==> config.mk <==
export PLATFORM = asap7
export DESIGN_NAME = led_switch_logic
export DESIGN_NICKNAME = d
export VERILOG_FILES = /design/src/rtl/led_switch_logic.sv
export SDC_FILE = /design/constraint.sdc
export NUM_CORES = 1
export LEC_CHECK = 0
export ABC_AREA = 1
export BUFFER_PORTS_ARGS = -buffer_cell BUFx2_ASAP7_75t_R
export CAP_MARGIN = 20
export CORE_ASPECT_RATIO = 1.4
export CORE_MARGIN = 1
export CORE_UTILIZATION = 30
export CORNER = TC
export CTS_BUF_LIST = BUFx8_ASAP7_75t_R
export DETAILED_ROUTE_END_ITERATION = 12
export PLACE_DENSITY_LB_ADDON = 0.25
export SYNTH_ARGS = -nofsm -noshare
export SYNTH_HDL_FRONTEND = slang
export SYNTH_SLANG_ARGS = --single-unit
==> constraint.sdc <==
# times in ps, capacitances in fF
create_clock -name clk -period 684 [get_ports clk]
set_input_delay 68.4 -clock clk [delete_from_list [all_inputs] [get_ports clk]]
set_output_delay 68.4 -clock clk [all_outputs]
set_load 10 [all_outputs]
==> src/rtl/led_switch_logic.sv <==
`default_nettype none
// led_switch_logic: per-channel synchronise + debounce of slide switches, reduced
// to a registered LED drive by a run-time selectable AND / OR / XOR / majority.
module led_switch_logic #(
  parameter int N_SWITCHES      = 2,
  parameter int DEBOUNCE_CYCLES = 1000000
) (
  input  logic                  clk,
  input  logic                  reset,
  input  logic [N_SWITCHES-1:0] switches,
  input  logic [1:0]            mode,
  output logic [N_SWITCHES-1:0] debounced,
  output logic                  led,
  output logic                  led_changed
);

  localparam int                 c_cnt_w    = $clog2(DEBOUNCE_CYCLES) + 1;
  localparam logic [c_cnt_w-1:0] c_cnt_last = c_cnt_w'(DEBOUNCE_CYCLES - 1);
  localparam logic [c_cnt_w-1:0] c_cnt_one  = c_cnt_w'(1);

  localparam logic [1:0] c_mode_and = 2'b00;
  localparam logic [1:0] c_mode_or  = 2'b01;
  localparam logic [1:0] c_mode_xor = 2'b10;

  genvar i;
  for (i = 0; i < N_SWITCHES; i++) begin : g_chan
    logic               sync1_q;
    logic               sync2_q;
    logic               deb_q;
    logic               deb_d;
    logic [c_cnt_w-1:0] cnt_q;
    logic [c_cnt_w-1:0] cnt_d;

    // Any cycle where the synchronised level agrees with the accepted one
    // restarts the count, so only an unbroken mismatch run is accepted.
    always_comb begin
      deb_d = deb_q;
      cnt_d = '0;
      if (sync2_q != deb_q) begin
        if (cnt_q == c_cnt_last) begin
          deb_d = sync2_q;
        end else begin
          cnt_d = cnt_q + c_cnt_one;
        end
      end
    end

    always_ff @(posedge clk or posedge reset) begin
      if (reset) begin
        sync1_q <= 1'b0;
        sync2_q <= 1'b0;
        deb_q   <= 1'b0;
        cnt_q   <= '0;
      end else begin
        sync1_q <= switches[i];
        sync2_q <= sync1_q;
        deb_q   <= deb_d;
        cnt_q   <= cnt_d;
      end
    end

    assign debounced[i] = deb_q;
  end

  logic [1:0]  mode_q;
  logic        led_q;
  logic        led_d;
  logic        led_changed_q;
  logic [31:0] ones;

  always_comb begin
    ones = '0;
    for (int k = 0; k < N_SWITCHES; k++) begin
      ones = ones + 32'(debounced[k]);
    end
    case (mode_q)
      c_mode_and: led_d = &debounced;
      c_mode_or:  led_d = |debounced;
      c_mode_xor: led_d = ^debounced;
      // Strict majority: an even-count tie drives 0.
      default:    led_d = (ones > 32'(N_SWITCHES / 2));
    endcase
  end

  always_ff @(posedge clk or posedge reset) begin
    if (reset) begin
      mode_q        <= 2'b00;
      led_q         <= 1'b0;
      led_changed_q <= 1'b0;
    end else begin
      mode_q        <= mode;
      led_q         <= led_d;
      led_changed_q <= (led_d != led_q);
    end
  end

  assign led         = led_q;
  assign led_changed = led_changed_q;

endmodule
`default_nettype wire

## Word level (Yosys, flattened, before mapping)

Index checks and enable logic that the tools add are counted.

| storage, ports and cells | value |
|---|---|
| memories kept | 0 |
| bits in read-only memories | 0 |
| input port bits | 6 |
| bits in latches | 0 |
| word-level logic and storage cells | 33 |
| output and inout port bits | 4 |
| bits in writable memories | 0 |
| register bits after elaboration | 52 |

| cells by class | value |
|---|---|
| bitwise operators | 0 |
| reduce and logical (&&, ||, !) cells | 6 |
| eq/ne operators | 7 |
| shift operators | 0 |
| $mul | 0 |
| mux-type cells | 5 |
| $add $sub $neg | 3 |
| magnitude comparators | 1 |
| div/mod/pow operators | 0 |

Operators with widths:

| operator | number |
|---|---|
| 2-to-1 mux 21 bit | 4 |
| adder 21 x 1 -> 21 bit (second input constant) | 2 |
| equality test 21 x 20 -> 1 bit (second input constant) | 2 |
| AND reduction 2 bit | 3 |
| inequality test 1 bit | 3 |
| case mux 1 bit (3 select lines) | 1 |
| adder 1 x 1 -> 2 bit | 1 |
| equality test 2 x 1 -> 1 bit (second input constant) | 1 |
| equality test 2 bit (second input constant) | 1 |
| greater-than comparator 2 x 1 -> 1 bit (second input constant) | 1 |
| logical NOT 2 bit | 1 |
| OR reduction 2 bit | 1 |
| parity 2 bit | 1 |

## Depth between registers and ports, before layout

Gate-level depths: netlist of the first run.

| logic depth | value |
|---|---|
| depth in word-level cells | 4 |
| mapped depth | 8 |
| mapped depth without buffers | 8 |

## Worst setup path before layout of the first run

No wires, ideal clock.

| timing path | value |
|---|---|
| path kind | reg-to-reg |
| start | reg g_chan[0].cnt_q[0] |
| end | reg g_chan[0].cnt_q[14] |
| stages on the path, launching flop included | 7 |
| period minus slack after synthesis | 245.2 ps |
| required time | 656.2 ps |
| setup slack | 438.8 ps |
| arrival time | 217.4 ps |
| path buffers | 0 |
| path through | DFFASRHQNx1 -> NOR2x2 -> NAND2x2 -> NOR2x2 -> NAND2x2 -> OAI21x1 -> AOI21x1 |

| between the ends | value |
|---|---|
| longest elaborated chain between the ends | 3 |
| elaborated cells between the ends (all ways) | 4 |

RTL lines:

| what | line | text |
|---|---|---|
| start: declaration | 31 | `logic [c_cnt_w-1:0] cnt_q;` |
| start signal: assignment | 58 | `cnt_q <= cnt_d;` |
| adder 21 x 1 -> 21 bit or equality test 21 x 20 -> 1 bit (tied branches) | 43, 40 |  |
| 2-to-1 mux 21 bit * | 40 | `if (cnt_q == c_cnt_last) begin` |
| 2-to-1 mux 21 bit * | 39 | `if (sync2_q != deb_q) begin` |
| via g_chan[0].cnt_d[14] | 32 | `logic [c_cnt_w-1:0] cnt_d;` |

The timed path passes the listed nets; every way through them passes the cells marked *.
A chain may end at the register's enable or synchronous reset.

## Worst setup path in the final report of the first run

| timing path | value |
|---|---|
| start | reg g_chan[0].deb_q |
| end | reg g_chan[0].cnt_q[17] |

| between the ends | value |
|---|---|
| longest elaborated chain between the ends | 2 |

RTL lines:

| what | line | text |
|---|---|---|
| start: declaration | 29 | `logic deb_q;` |
| start signal: assignment | 52 | `deb_q <= 1'b0;` |
| start signal: assignment | 57 | `deb_q <= deb_d;` |
| inequality test 1 bit | 39 |  |
| 2-to-1 mux 21 bit | 39 |  |
| via g_chan[0].cnt_d[17] | 32 |  |

The timed path passes the listed nets, and every way through them passes these cells.

==> results of run 1 <==
-- registers in the layout, summed over array words and instances, names as in the netlist --
signal and count:
g_chan.sync2_q 2, g_chan.sync1_q 2, g_chan.cnt_q 42, mode_q 2, g_chan.deb_q 2, led 1
led_changed 1
-- cell usage after synthesis (5+ instances only) --
cell | n | area share
NOR3x1 | 11 | 0.038
AO21x1 | 7 | 0.013
INVx1 | 61 | 0.057
OAI21x1 | 19 | 0.047
XOR2x2 | 5 | 0.017
AND2x2 | 5 | 0.0093
NOR2x2 | 5 | 0.016
DFFASRHQNx1 | 52 | 0.42
NOR2x1 | 51 | 0.095
NAND2x2 | 5 | 0.016
AND3x1 | 17 | 0.032
AOI21x1 | 18 | 0.045
NAND2x1 | 47 | 0.087
NAND3x1 | 18 | 0.061
-- final timing paths --
check / cells past startpoint / from / slack [ps] / endpoint
worst max register to register: 4 / g_chan[0].deb_q / 412 / g_chan[0].cnt_q[17]
max in group asynchronous: 2 / reset / 566 / g_chan[0].cnt_q[1]
worst min register to register: 1 / g_chan[0].sync1_q / 44 / g_chan[0].sync2_q
worst min-delay path: 1 / switches[1] / 18 / g_chan[1].sync1_q
worst max-delay path: 4 / g_chan[0].deb_q / 412 / g_chan[0].cnt_q[17]
min in group asynchronous: 2 / reset / 69 / g_chan[1].sync1_q
-- power by group through the flow --
stage | Clock (mW) | Combinational, mW | Sequential, mW
after global placement | 0 | 0.00921 | 0.0564
after detailed placement | 0 | 0.00928 | 0.0564
final | 0.0565 | 0.00923 | 0.0549
after global routing | 0.0605 | 0.00997 | 0.0549
after CTS | 0.0579 | 0.00929 | 0.0549
after floorplan | 0 | 0.00799 | 0.0563
-- logic make-up (layout without fill, tap and decap cells) --
group,Yosys count,in the layout,share of synthesized area
simple gates,163,163,0.365
compound gates,48,48,0.114
flops,52,52,0.419
buf+inv,69,79,0.0701
xor+xnor,9,9,0.0307
other cells,1,52,0.000931
-- per-layer routing --
| metal | wire (um) | part of all wire | GRT usage | vias up |
|---|---|---|---|---|
| M7 | 0 | 0 | 0 | - |
| M1 | - | - | - | 1118 |
| M4 | 26 | 0.035 | 0.00927 | 16 |
| M6 | 0 | 0 | 0 | 0 |
| M3 | 436 | 0.58 | 0.109 | 55 |
| M2 | 266 | 0.36 | 0.0846 | 1586 |
| M5 | 18 | 0.024 | 0.0121 | 0 |
-- worst max-delay path: stages, from the launching register on --
cell,delay (ps)
DFFASRHQNx1,69
XNOR2x2,49
INVx1,47
OAI21x1,59
AOI21x1,24
-- metrics by stage --
stage                     utilization  setup slack (ps)  hold slack [ps]  std cells  instance area [um2]
final                           0.349               412             18.4        511                 53.5
after global routing            0.349               400             15.8        511                 53.5
after CTS                       0.349               411             17.1        511                 53.5
after detailed placement        0.342               410             48.0        503                 52.5
after global placement          0.342               413             48.0        503                 52.5
after floorplan                     -               439             46.6        393                 49.2
-- area by class of cell --
cell class                      count  area share
Clock buffer                        5      0.0163
Clock inverter                      3     0.00327
Inverter                           62      0.0515
Multi-Input combinational cell    220       0.447
Sequential cell                    52       0.368
Tap cell                          108      0.0588
Tie cell                           52      0.0425
Timing Repair Buffer                9      0.0123
==> metrics, run 1 <==
average vias per placed instance=5.43; largest net degree at the start of global routing=between 50 and 60; Setup Buffers After CTS=0; Logic pwr share=0.077; Slew Limit Fails=0; Pre-antenna DRT Iters=3; flip-flop and latch area=between 15 and 20 um2; Startpoint Class=register; GP Congestion=between 0.5 and 0.6; I/O Pins=10; vias in the first global route=roughly 2700; Hold WC Path Type=input pin to register; Final #Nets=between 400 and 500; DR iter-0 viols=between 70 and 80; Yosys warnings=1; DPL Wire Length=around 570 um; CTS Hold Bufs=0; clk_skew=3.03 ps; FP Rows=between 50 and 60; per-cell routed wire length=about 1.5 um; CTS buffer count=5; total power=about 0.12 mW; sw frac=0.319; Cell Pwr Density=about 2300 nW/um2; Gate Count Post-Synth=approximately 340; status=finished clean; Vias=approximately 2800; final critical-path share of the clock period=0.397; Worst-path clk slew=20 ps; Chip Width=~13 um; die height=between 15 and 20 um; H-Tree Depth=2; fill count=a little over 700; CTS tree=done; Psw=between 0.03 and 0.04 mW; Lkg Pwr=31.5 nW; Synth Register Bits=52; area grow syn2layout=13.9%; critical path peak fanout=11; clock group share of total power=0.469; Netlist cell types=23; Starting Density=0.306; footprint of the multi-input gates=around 24 um2; Tmin final=~270 ps; share of power burned in registers=0.455; Clock Latency Late Sink=between 40 and 50 ps; Diodes inserted=0; final wirelength=approximately 750 um; CORE AREA=roughly 150 um2; commonest non-fill, non-tap cells in the layout=INVx1 (61), DFFASRHQNx1 (52), TIEHIx1 (52); total internal power=roughly 0.082 mW; Peak VDD IR=around 1.0 mV; async set-reset flop share out of synthesis=1.00; RSZ-0062 raised after global routing=false; clock sinks=52; final setup vio count=0; most common cell after layout, fill and taps aside=INVx1; Max Clock Freq=3680 MHz; post-route ant nets=0; Post-Syn Area per Cell=~0.14 um2; Worst setup EP type=register; overflow left after global routing=0; CTS resizes=0; sequential area share after synthesis=0.419; critical setup path kind=register to register; IO Port Bufs=9; DRC=0; Worst Path Arrival=around 300 ps; share of cells above drive strength 1=0.122; worst-margin pin slew=232 ps; MaxCap Viol Count=0; Hold Violations, Final=0; slew margin rel.=0.276; main flop type after synthesis=DFFASRHQNx1; Req. time, crit path=~710 ps; GRT Overall Usage=0.0449; TNS Setup=0 ps; DIE AREA=around 210 um2; Max clock buf depth=2; synthesized area=47.0 um2; clock root buffer=BUFx8; first-pass GRT wire length=~1.2 mm
Power figures use the tool's default switching activity.
==> run 2, diff against run 1 <==
Clock period 684 ps to 260 ps, I/O delays scaled along.
==> metrics, run 2 (synthesis gave the netlist of run 1 again) <==
status=finished, violations left; failing checks=hold timing; flip-flop and latch area=~20 um2; post-route ant nets=0; dpl cells=between 500 and 600; I/O Pins=10; GP Congestion=between 0.5 and 0.6; Diodes inserted=0; final wirelength=slightly below 800 um; Vias=around 2900; fill count=797; Tmin final=about 250 ps; WL M2=around 290 um; Lkg Pwr=between 30 and 40 nW; clk_skew=around 3.5 ps; vias in the first global route=about 2900; Max clock buf depth=2; critical setup path kind=register to register; CTS buffer count=5; GRT Overall Usage=0.0469; Chip Width=about 13 um; CTS tree=done; max FFs per register=42; largest net degree at the start of global routing=53; Slew Limit Fails=0; DPL Wire Length=roughly 600 um; r2r startpoint=g_chan[0].cnt_q[17]; Worst setup EP type=register; slowest CP cell=DFFASRHQNx1; DRC=0; Req. time, crit path=roughly 290 ps; footprint of the multi-input gates=between 20 and 25 um2; share of cells above drive strength 1=0.199; share of power burned in registers=0.424; most common cell after layout, fill and taps aside=INVx1; Cell Count, Final, Fillers Out=~550; IO Port Bufs=9; MaxCap Viol Count=0; Logic pwr share=0.086; worst-margin pin slew=106 ps; Max Clock Freq=about 4000 MHz; Register-to-Register Path Depth=6; commonest non-fill, non-tap cells in the layout=INVx1 (60), DFFASRHQNx1 (52), TIEHIx1 (52); clock sinks=52; Worst-path clk slew=around 20 ps; design area=about 57 um2; Final Util=0.371; Hold Violations, Final=5; CORE AREA=about 150 um2; Top Metal Used=M5; Startpoint Class=register; DIE AREA=211 um2; per-cell routed wire length=between 1 and 1.5 um; clock group share of total power=0.490; slew margin rel.=0.670; r2r setup slk=approximately 12 ps; CP top delay family=simple AND/OR/NAND/NOR gates; Pre-antenna DRT Iters=3; Cell Pwr Density=5970 nW/um2; Worst Path Arrival=279 ps; clock root buffer=BUFx8; WL M4=22 um; critical path peak fanout=7; final setup vio count=0; die height=~17 um; M3 routed WL=between 400 and 500 um; H-Tree Depth=2; Reg with most FFs=g_chan.cnt_q; dpl cell area=roughly 54 um2; Peak VDD IR=2.39 mV; Clock Latency Late Sink=between 50 and 60 ps; slowest stage delay, CP=71 ps; critical-path cell list=NOR2x1 -> NAND2x1 -> NOR2x1 -> NAND2x1 -> OAI21x1 -> AOI21x1; overflow left after global routing=0; Hold WC Path Type=input pin to async pin; final hold slack=-4.51 ps; average vias per placed instance=~5.3; first-pass GRT wire length=1.32 mm; RSZ-0062 raised after global routing=false; Reg2Reg Capture Point=g_chan[0].cnt_q[14]; Starting Density=0.306; FP Rows=54; CP Buf/Inv Count=0; sw frac=0.313; area grow syn2layout=21.1%; total internal power=0.233 mW; DR iter-0 viols=44; Psw=0.106 mW; final critical-path share of the clock period=0.952; Final #Nets=about 440
[run 2: cell types whose count changed in the layout (fill, tap and decap cells not counted), sizes merged]
cell  previous run  this run
INV             65        64
BUF             14        50
[run 2: area by class of cell]
class,count,share of cell area
Tie cell,52,0.0400
Multi-Input combinational cell,220,0.423
Sequential cell,52,0.346
Inverter,62,0.0484
Clock inverter,2,0.00308
Timing Repair Buffer,44,0.0654
Tap cell,108,0.0554
Clock buffer,6,0.0185
[run 2: per-layer routing]
layer / GRT usage / vias to the layer above
M7: 0 / -
M6: 0 / 0
M5: 0.0117 / 0
M4: 0.00908 / 21
M3: 0.112 / 50
M2: 0.0916 / 1635
M1: - / 1188
[run 2: what timing repair did]
action                                  CTS  global route
gates resized for setup                   0             2
endpoints found under the hold margin     4             0
endpoints found under the setup margin    0            13
setup buffers                             0             9
hold buffers                              8             0
[run 2: worst max path at each step]
stage                                    from                   to  slack (ps)  cells after the start
after floorplan            g_chan[0].cnt_q[0]  g_chan[0].cnt_q[14]          15                      6
after global placement     g_chan[1].cnt_q[0]  g_chan[1].cnt_q[14]           2                      6
after detailed placement   g_chan[1].cnt_q[0]  g_chan[1].cnt_q[17]        -0.6                      6
after CTS                  g_chan[1].cnt_q[0]  g_chan[1].cnt_q[16]        0.06                      6
after global routing      g_chan[0].cnt_q[17]  g_chan[0].cnt_q[18]           2                      6
final                     g_chan[0].cnt_q[17]  g_chan[0].cnt_q[14]          12                      6
[run 2: worst register-to-register path, stage delays in order (launching register included)]
cell and delay (ps):
DFFASRHQNx1 71, NOR2x1 28, NAND2x1 28, NOR2x1 19, NAND2x1 21, OAI21x1 38, AOI21x1 24
[run 2: per-stage QoR]
step	setup TNS, ps	setup slack [ps]	total power [mW]
floorplan	0	14.8	0.169
global placement	0	1.59	0.174
detailed placement	-1.36	-0.560	0.174
CTS	0	0.0605	0.342
global route	0	1.97	0.351
finish	0	12.4	0.339
[run 2: power by group through the flow]
stage / registers, mW / logic (mW) / clock network (mW)
after floorplan: 0.148 / 0.0210 / 0
after global placement: 0.148 / 0.0259 / 0
after detailed placement: 0.148 / 0.0260 / 0
after CTS: 0.144 / 0.0280 / 0.170
after global routing: 0.144 / 0.0313 / 0.176
final: 0.144 / 0.0291 / 0.166
